## src/rtl/mem_port_arbiter.sv

```systemverilog
// Round-robin arbiter sharing one memory port between instruction fetch and
// load/store, with a wait-state timeout bounding every memory access.
module mem_port_arbiter #(
  parameter int ADDR_W  = 32,
  parameter int DATA_W  = 32,
  parameter int TIMEOUT = 16
) (
  input  logic                clk,
  input  logic                reset_n,
  input  logic                if_req,
  input  logic [ADDR_W-1:0]   if_addr,
  output logic                if_done,
  output logic [DATA_W-1:0]   if_rdata,
  output logic                if_err,
  input  logic                d_req,
  input  logic                d_we,
  input  logic [ADDR_W-1:0]   d_addr,
  input  logic [DATA_W-1:0]   d_wdata,
  input  logic [DATA_W/8-1:0] d_wstrb,
  output logic                d_done,
  output logic [DATA_W-1:0]   d_rdata,
  output logic                d_err,
  output logic                mem_req,
  output logic                mem_we,
  output logic [ADDR_W-1:0]   mem_addr,
  output logic [DATA_W-1:0]   mem_wdata,
  output logic [DATA_W/8-1:0] mem_wstrb,
  input  logic                mem_ack,
  input  logic [DATA_W-1:0]   mem_rdata,
  output logic                busy,
  output logic                owner
);
  localparam int STRB_W = DATA_W / 8;
  localparam int CNT_W  = (TIMEOUT > 0) ? $clog2(TIMEOUT + 1) : 1;
  localparam logic [CNT_W-1:0] CNT_LAST = CNT_W'(TIMEOUT - 1);
  localparam logic [CNT_W-1:0] CNT_MAX  = '1;

  typedef enum logic [1:0] {IDLE = 2'd0, ISSUE = 2'd1, RESP = 2'd2} state_t;

  state_t              state_q, state_d;
  logic                mem_req_q, mem_req_d;
  logic                mem_we_q, mem_we_d;
  logic [ADDR_W-1:0]   mem_addr_q, mem_addr_d;
  logic [DATA_W-1:0]   mem_wdata_q, mem_wdata_d;
  logic [STRB_W-1:0]   mem_wstrb_q, mem_wstrb_d;
  logic [CNT_W-1:0]    wait_cnt_q, wait_cnt_d;
  logic                if_done_q, if_done_d;
  logic [DATA_W-1:0]   if_rdata_q, if_rdata_d;
  logic                if_err_q, if_err_d;
  logic                d_done_q, d_done_d;
  logic [DATA_W-1:0]   d_rdata_q, d_rdata_d;
  logic                d_err_q, d_err_d;
  logic                busy_q, busy_d;
  logic                owner_q, owner_d;
  logic                last_grant_q, last_grant_d;
  logic                grant_s;
  logic                finish_s;
  logic [DATA_W-1:0]   resp_data_s;
  logic                resp_err_s;

  // Next-state logic: grant in IDLE, wait/timeout in ISSUE, done pulse in RESP
  always_comb begin
    state_d      = state_q;
    mem_req_d    = mem_req_q;
    mem_we_d     = mem_we_q;
    mem_addr_d   = mem_addr_q;
    mem_wdata_d  = mem_wdata_q;
    mem_wstrb_d  = mem_wstrb_q;
    wait_cnt_d   = wait_cnt_q;
    if_done_d    = 1'b0;
    if_rdata_d   = if_rdata_q;
    if_err_d     = if_err_q;
    d_done_d     = 1'b0;
    d_rdata_d    = d_rdata_q;
    d_err_d      = d_err_q;
    owner_d      = owner_q;
    last_grant_d = last_grant_q;
    grant_s      = d_req && (!if_req || !last_grant_q);
    finish_s     = 1'b0;
    resp_data_s  = '0;
    resp_err_s   = 1'b0;
    case (state_q)
      IDLE: begin
        if (if_req || d_req) begin
          state_d      = ISSUE;
          mem_req_d    = 1'b1;
          wait_cnt_d   = '0;
          owner_d      = grant_s;
          last_grant_d = grant_s;
          mem_we_d     = grant_s & d_we;
          mem_addr_d   = grant_s ? d_addr : if_addr;
          mem_wdata_d  = grant_s ? d_wdata : '0;
          mem_wstrb_d  = grant_s ? d_wstrb : '0;
        end else begin
          state_d = IDLE;
        end
      end
      ISSUE: begin
        // An ack arriving on the last permitted cycle still completes normally
        if (mem_ack) begin
          finish_s    = 1'b1;
          resp_data_s = mem_we_q ? '0 : mem_rdata;
          resp_err_s  = 1'b0;
        end else if ((TIMEOUT != 0) && (wait_cnt_q == CNT_LAST)) begin
          finish_s    = 1'b1;
          resp_data_s = '0;
          resp_err_s  = 1'b1;
        end else if (wait_cnt_q != CNT_MAX) begin
          wait_cnt_d = wait_cnt_q + CNT_W'(1);
        end else begin
          wait_cnt_d = wait_cnt_q;
        end
      end
      RESP: begin
        state_d    = IDLE;
        if_rdata_d = '0;
        if_err_d   = 1'b0;
        d_rdata_d  = '0;
        d_err_d    = 1'b0;
      end
      default: begin
        state_d   = IDLE;
        mem_req_d = 1'b0;
      end
    endcase
    if (finish_s) begin
      state_d   = RESP;
      mem_req_d = 1'b0;
      if (owner_q) begin
        d_done_d  = 1'b1;
        d_rdata_d = resp_data_s;
        d_err_d   = resp_err_s;
      end else begin
        if_done_d  = 1'b1;
        if_rdata_d = resp_data_s;
        if_err_d   = resp_err_s;
      end
    end else begin
      mem_req_d = mem_req_d;
    end
    busy_d = (state_d != IDLE);
  end

  // State and registered outputs
  always_ff @(posedge clk or negedge reset_n) begin
    if (!reset_n) begin
      state_q      <= IDLE;
      mem_req_q    <= 1'b0;
      mem_we_q     <= 1'b0;
      mem_addr_q   <= '0;
      mem_wdata_q  <= '0;
      mem_wstrb_q  <= '0;
      wait_cnt_q   <= '0;
      if_done_q    <= 1'b0;
      if_rdata_q   <= '0;
      if_err_q     <= 1'b0;
      d_done_q     <= 1'b0;
      d_rdata_q    <= '0;
      d_err_q      <= 1'b0;
      busy_q       <= 1'b0;
      owner_q      <= 1'b0;
      last_grant_q <= 1'b1;
    end else begin
      state_q      <= state_d;
      mem_req_q    <= mem_req_d;
      mem_we_q     <= mem_we_d;
      mem_addr_q   <= mem_addr_d;
      mem_wdata_q  <= mem_wdata_d;
      mem_wstrb_q  <= mem_wstrb_d;
      wait_cnt_q   <= wait_cnt_d;
      if_done_q    <= if_done_d;
      if_rdata_q   <= if_rdata_d;
      if_err_q     <= if_err_d;
      d_done_q     <= d_done_d;
      d_rdata_q    <= d_rdata_d;
      d_err_q      <= d_err_d;
      busy_q       <= busy_d;
      owner_q      <= owner_d;
      last_grant_q <= last_grant_d;
    end
  end

  assign mem_req   = mem_req_q;
  assign mem_we    = mem_we_q;
  assign mem_addr  = mem_addr_q;
  assign mem_wdata = mem_wdata_q;
  assign mem_wstrb = mem_wstrb_q;
  assign if_done   = if_done_q;
  assign if_rdata  = if_rdata_q;
  assign if_err    = if_err_q;
  assign d_done    = d_done_q;
  assign d_rdata   = d_rdata_q;
  assign d_err     = d_err_q;
  assign busy      = busy_q;
  assign owner     = owner_q;
endmodule

```

## config.mk

```make
export PLATFORM = ihp-sg13g2
export DESIGN_NAME = mem_port_arbiter
export DESIGN_NICKNAME = d
export VERILOG_FILES = /design/src/rtl/mem_port_arbiter.sv
export SDC_FILE = /design/constraint.sdc
export NUM_CORES = 1
export LEC_CHECK = 0
export BUFFER_PORTS_ARGS = -buffer_cell sg13g2_buf_2
export CAP_MARGIN = 20
export CORE_UTILIZATION = 53
export CTS_CLUSTER_SIZE = 8
export DETAILED_ROUTE_END_ITERATION = 6
export HOLD_SLACK_MARGIN = 0.05
export PLACE_DENSITY = 0.87
export SETUP_SLACK_MARGIN = 0.5
export SLEW_MARGIN = 10
export SYNTH_ARGS = -nofsm -noshare
export SYNTH_HDL_FRONTEND = slang
export SYNTH_SLANG_ARGS = --single-unit
```

## constraint.sdc

```tcl
create_clock -name clk -period 2.35 [get_ports clk]
set_input_delay 0 -clock clk [delete_from_list [all_inputs] [get_ports clk]]
set_output_delay 0 -clock clk [all_outputs]
set_load 0.005 [all_outputs]
```

==> results of run 1 <==
-- timing repair --
action,in CTS,in global routing
setup buffers,0,6
endpoints found under the setup margin,0,15
endpoints found under the hold margin,143,0
resized for setup,0,6
hold buffers,136,0
-- layer usage --
layer / share of wire [%] / routed length [um] / global-route usage [%] / vias up
Metal5: 0.065 / 24 / 0 / -
Metal4: 7.8 / 2900 / 1.21 / 8
Metal3: 41 / 15200 / 20.5 / 366
Metal2: 51 / 18800 / 37.5 / 3209
Metal1: - / - / - / 3088
-- cell families (layout without fill, tap and decap cells) --
group | Yosys count | after routing | share of synthesized area [%]
compound gates | 179 | 179 | 17.8
simple gates | 178 | 178 | 12.6
mux | 1 | 1 | 0.157
flops | 148 | 148 | 62.6
buf+inv | 79 | 585 | 6.88
-- area by class of cell --
type                       count  area [sq um]  share of cell area (%)
inverter                      34           185                    1.04
clock buffer                  49          1500                    8.43
timing repair buffer         490          5300                    29.7
multi-input combinational    358          3540                    19.9
clock inverter                12          65.3                   0.366
sequential                   148          7250                    40.6
-- stage by stage --
step | cells | instance area, sq um | total power (W)
after floorplan | 585 | 11600 | 0.00666
after global placement | 888 | 14000 | 0.00770
after detailed placement | 888 | 14000 | 0.00779
after CTS | 1085 | 17800 | 0.0110
after global routing | 1091 | 17800 | 0.0117
final | 1091 | 17800 | 0.0113
-- power groups by stage --
stage | combinational [W] | clock, W | sequential (W)
floorplan | 0.00135 | 0 | 0.00530
global placement | 0.00236 | 0 | 0.00534
detailed placement | 0.00242 | 0 | 0.00536
CTS | 0.00272 | 0.00293 | 0.00535
global route | 0.00315 | 0.00309 | 0.00549
finish | 0.00292 | 0.00297 | 0.00543
-- state kept, by name (all words and copies together), names as in the netlist --
signal	flops
mem_req	1
mem_wstrb	4
state_q	2
d_err	1
if_rdata	32
d_rdata	32
if_err	1
last_grant_q	1
wait_cnt_q	5
busy	1
mem_wdata	32
owner	1
d_done	1
if_done	1
mem_addr	32
mem_we	1
-- worst register-to-register path, stage delays in order (launching register included) --
cell           delay [ns]
dfrbpq_1             0.22
nor2_2               0.14
and3_2               0.23
buf_1                0.13
buf_1                0.15
buf_2                0.16
a22oi_1              0.10
dlygate4sd3_1        0.41
o21ai_1              0.06
-- Yosys cell counts --
cell type  count
a21o_1       104
a21oi_1        3
a22oi_1       32
and2_1        39
and3_1         3
buf_1          7
buf_16         3
buf_2         27
buf_4          1
buf_8          7
dfrbpq_1     148
inv_1         34
mux2_1         1
nand2_1       41
nand2b_1       5
nand3_1        3
nand3b_1       1
nand4_1        3
nor2_1        73
nor2b_1        4
nor2b_2        2
nor3_1         1
nor3_2         2
nor4_2         1
o21ai_1       40
-- final timing paths --
check                           cells past startpoint  slack [ns]           end       start
worst max-delay path                                8        0.61   mem_addr[2]  state_q[1]
worst min-delay path                                2        0.11   if_rdata[3]     reset_n
worst max register to register                      8        0.61   mem_addr[2]  state_q[1]
worst min register to register                      2        0.28        if_err      if_err
max in group asynchronous                           4        1.70   d_rdata[22]     reset_n
min in group clk                                    4        0.19  last_grant_q      if_req
==> results.sh, run 1 <==
export IMPL_status="finished with violations"
export IMPL_violations="fanout limit"
export IMPL_area_delta_synth_final_pct=54.0
export IMPL_p_per_area_nw_per_um2=633
export IMPL_pwr_share_comb_pct=25.8
export IMPL_cts_max_path_buffers=3
export IMPL_drt_pass1_iter_count=5
export IMPL_path_cells="nor2_2 -> and3_2 -> buf_1 -> buf_1 -> buf_2 -> a22oi_1 -> dlygate4sd3_1 -> o21ai_1"
export IMPL_yosysWarnings=1
export IMPL_fillers=628
export IMPL_clkLatencyLatePin_ns=0.37
export IMPL_grt_pass1_vias=6776
export IMPL_seq_area_frac_synth_pct=62.6
export IMPL_netlist_area_sq_um=11600
export IMPL_slew_headroom_pct=85.6
export IMPL_drv_cap=0
export IMPL_cts_tree="done"
export IMPL_drive_above_1_share_pct=30.9
export IMPL_overflow=0
export IMPL_cts_max_level=5
export IMPL_yosysTopAreaCell="dfrbpq_1"
export IMPL_crit_path_frequent_cell="buf_1"
export IMPL_fp_dieW_um=183
export IMPL_rsz0062_at_grt="false"
export IMPL_wirelength_um=37000
export IMPL_critPathMaxStageDelay_ns=0.41
export IMPL_p_leak_nw=415
export IMPL_fin_util_pct=84.3
export IMPL_vias=6671
export IMPL_tightest_slew_ns=0.361
export IMPL_peakVddDrop_mv=5.54
export IMPL_crit_required_ns=2.56
export IMPL_hold_class="in -> async"
export IMPL_final_common_cell="buf_2"
export IMPL_avgViaCountPerCell=6.11
export IMPL_ant_nets=0
export IMPL_setup_violations=0
export IMPL_antenna_found_initial=0
export IMPL_intPower_w=0.00849
export IMPL_hold_violations=0
export IMPL_drc=0
export IMPL_crit_arrival_ns=1.95
export IMPL_end_kind="flop"
export IMPL_cts_root_buf="buf_8"
export IMPL_cts_sinks=148
export IMPL_min_period_ns=1.74
export IMPL_cp_num_buf_inv=4
export IMPL_preCtsSetupSlack_ns=0.916
export IMPL_synthTopCellsByArea="dfrbpq_1 63%, a21o_1 11%, nor2_1 4.6%, o21ai_1 3.1%, and2_1 3.1%"
export IMPL_layout_common_cells="281 x buf_2, 148 x dfrbpq_1, 136 x dlygate4sd3_1, 104 x a21o_1, 73 x buf_1"
export IMPL_netSwitchingFraction_pct=24.9
export IMPL_worst_setup_path_type="reg -> reg"
export IMPL_ios=278
export IMPL_grt_max_degree=17
export IMPL_final_nets=1219
export IMPL_p_sw_w=0.00282
export IMPL_first_iter_violations=644
export IMPL_drv_fanout=1
export IMPL_cts_buffers=49
export IMPL_maxSlewViolCount=0
export IMPL_startpoint_type="flop"
export IMPL_final_period_utilization_pct=74.2
export IMPL_crit_slowest_cell="dlygate4sd3_1"
export IMPL_synth_nets=723
export IMPL_finalWorstSetupSlack_ns=0.607
export IMPL_drt_wirelength_per_cell_um=33.9
export IMPL_p_seq_share_pct=48.0
export IMPL_synthCells=585
export IMPL_whs_ns=0.114
export IMPL_synth_distinct_cells=25
export IMPL_numPortBuffers=277
export IMPL_core_area_sq_um=21200
export IMPL_fmaxAchievable_ghz=0.574
export IMPL_rows=38
export IMPL_die_area_sq_um=33400
export IMPL_synth_seq_cells=148
export IMPL_crit_family="buffers and inverters"
export IMPL_fin_skew_ns=0.0136
export IMPL_diodes=0
export IMPL_grt_total_usage_pct=14.3
export IMPL_cp_max_fo=8
export IMPL_clk_pin_slew_ns=0.03
export IMPL_synth_top_area_share_pct=62.6
export IMPL_initial_core_util_pct=54.7
export IMPL_taps=0
export IMPL_dpl_hpwl_um=21400
export IMPL_grt_first_pass_wirelength_um=53300
export IMPL_final_setup_tns_ns=0
export IMPL_gp_congestion=0.615
export IMPL_p_clk_share_pct=26.2
export IMPL_avgSynthCellArea_sq_um=19.8
export IMPL_die_y_um=183
(Power assumes the default switching activity.)
==> run 2, diff against run 1 <==
--- a/config.mk
+++ b/config.mk
@@ -7,11 +7,11 @@
 export LEC_CHECK = 0
 export BUFFER_PORTS_ARGS = -buffer_cell sg13g2_buf_2
 export CAP_MARGIN = 20
-export CORE_UTILIZATION = 53
+export CORE_UTILIZATION = 50
 export CTS_CLUSTER_SIZE = 8
 export DETAILED_ROUTE_END_ITERATION = 6
 export HOLD_SLACK_MARGIN = 0.05
-export PLACE_DENSITY = 0.87
+export PLACE_DENSITY = 0.83
 export SETUP_SLACK_MARGIN = 0.5
 export SLEW_MARGIN = 10
 export SYNTH_ARGS = -nofsm -noshare
==> constraint.sdc (replaced) <==
create_clock -name clk -period 1.7 [get_ports clk]
set_input_delay 0 -clock clk [delete_from_list [all_inputs] [get_ports clk]]
set_output_delay 0 -clock clk [all_outputs]
set_load 0.005 [all_outputs]
==> results.sh, run 2 (synthesis gave the netlist of run 1 again) <==
export IMPL_cts_tree="done"
export IMPL_multi_input_area_sq_um=3550
export IMPL_diodes=0
export IMPL_drt_wirelength_per_cell_um=32.7
export IMPL_taps=0
export IMPL_drv_cap=0
export IMPL_rsz0062_at_grt="true"
export IMPL_crit_required_ns=1.94
export IMPL_fmaxAchievable_ghz=0.870
export IMPL_p_per_area_nw_per_um2=849
export IMPL_startpoint_type="flop"
export IMPL_peakVddDrop_mv=8.53
export IMPL_cts_max_level=5
export IMPL_stdcell_count=1114
export IMPL_setup_violations=0
export IMPL_antenna_found_initial=0
export IMPL_final_period_utilization_pct=67.6
export IMPL_die_y_um=187
export IMPL_cts_max_path_buffers=3
export IMPL_clkLatencyLatePin_ns=0.37
export IMPL_drive_above_1_share_pct=32.8
export IMPL_regArea_sq_um=7260
export IMPL_first_iter_violations=453
export IMPL_grt_first_pass_wirelength_um=52900
export IMPL_overflow=0
export IMPL_drv_fanout=1
export IMPL_grt_pass1_vias=6684
export IMPL_wirelength_um=36400
export IMPL_ant_nets=0
export IMPL_cts_sinks=148
export IMPL_fillers=729
export IMPL_gp_congestion=0.640
export IMPL_tightest_slew_ns=0.237
export IMPL_area_delta_synth_final_pct=56.6
export IMPL_crit_arrival_ns=1.39
export IMPL_die_area_sq_um=35100
export IMPL_rows=39
export IMPL_grt_total_usage_pct=13.3
export IMPL_grt_max_degree=17
export IMPL_final_common_cell="buf_2"
export IMPL_avgViaCountPerCell=6.06
export IMPL_hold_violations=0
export IMPL_final_nets=1242
export IMPL_min_period_ns=1.15
export IMPL_crit_slowest_cell="dfrbpq_1"
export IMPL_cts_root_buf="buf_8"
export IMPL_violations="fanout limit"
export IMPL_core_area_sq_um=22400
export IMPL_clk_pin_slew_ns=0.03
export IMPL_initial_core_util_pct=51.8
export IMPL_p_leak_nw=469
export IMPL_final_setup_tns_ns=0
export IMPL_critPathMaxStageDelay_ns=0.23
export IMPL_drt_pass1_iter_count=5
export IMPL_maxSlewViolCount=0
export IMPL_cts_buffers=49
export IMPL_vias=6753
export IMPL_dpl_hpwl_um=21900
export IMPL_numPortBuffers=277
export IMPL_fp_dieW_um=187
export IMPL_fin_skew_ns=0.00848
export IMPL_layout_common_cells="298 x buf_2, 145 x dfrbpq_1, 138 x dlygate4sd3_1, 104 x a21o_1, 72 x nor2_1"
export IMPL_slew_headroom_pct=90.5
export IMPL_hold_class="in -> reg"
export IMPL_path_cells="nor2b_2 -> and3_1 -> nor3_2 -> buf_8 -> buf_1 -> a21o_1"
export IMPL_drc=0
export IMPL_worst_setup_path_type="reg -> reg"
export IMPL_cp_max_fo=8
export IMPL_end_kind="flop"
export IMPL_status="finished with violations"
export IMPL_dp_cells=901
export IMPL_ios=278
-- run 2: cell types whose count changed in the layout (fill, tap and decap cells not counted), sizes merged --
cell	delta
buf	+21
dlygate4sd3	+2
-- run 2: final timing paths --
| path | startpoint | slack [ns] | to | depth (start not counted) |
|---|---|---|---|---|
| max reg2reg | state_q[0] | 0.55 | d_rdata[14] | 6 |
| min | d_addr[1] | 0.20 | mem_addr[1] | 4 |
| max | state_q[0] | 0.55 | d_rdata[14] | 6 |
| min reg2reg | mem_addr[29] | 0.30 | mem_addr[29] | 2 |
| max in group asynchronous | reset_n | 0.76 | mem_wdata[14] | 5 |
| min in group asynchronous | reset_n | 0.30 | d_rdata[5] | 2 |
-- run 2: per-stage QoR --
step	hold slack (ns)	worst slack, ns	total power, W	instance area (sq um)	util, %
floorplan	0.0970	0.648	0.00920	11600	-
global placement	0.188	0.438	0.0107	14100	63.2
detailed placement	0.190	0.410	0.0108	14100	63.2
CTS	0.177	0.506	0.0151	18000	80.7
global route	0.193	0.485	0.0160	18100	81.1
finish	0.204	0.550	0.0154	18100	81.1
-- run 2: final cells by class --
type	count	area share, %
multi-input cells	358	19.5
inverters	34	1.02
flip-flops and latches	148	40.0
clock inverters	12	0.360
repair buffers	513	30.8
clock buffers	49	8.29
-- run 2: worst max-delay path: cells and delay by family (launching register included) --
kind	cells	cell delay, ns
DFF	1	0.23
buffers and inverters	2	0.22
and+or+nand+nor	3	0.41
AOI/OAI and AO/OA	1	0.16
-- run 2: power by group --
| group | switching [W] | internal, W |
|---|---|---|
| logic | 0.00186 | 0.00201 |
| clock network | 0.00123 | 0.00281 |
| registers | 0.000609 | 0.00687 |
| total | 0.00371 | 0.0117 |
-- run 2: what timing repair did --
action	4_1_cts	5_1_grt
setup buffers	7	7
hold buffers	138	0
cloned	0	0
pin swaps	2	1
resized for setup	6	16
setup endpoints to repair	86	56
hold endpoints to repair	145	0
-- run 2: metal layers --
layer	vias up	global-route usage [%]	routed length [um]	share of wire [%]
Metal1	3146	-	-	-
Metal2	3226	35.5	19300	53
Metal4	8	1.42	2710	7.4
Metal3	373	18.4	14300	39
Metal5	-	0	84	0.23
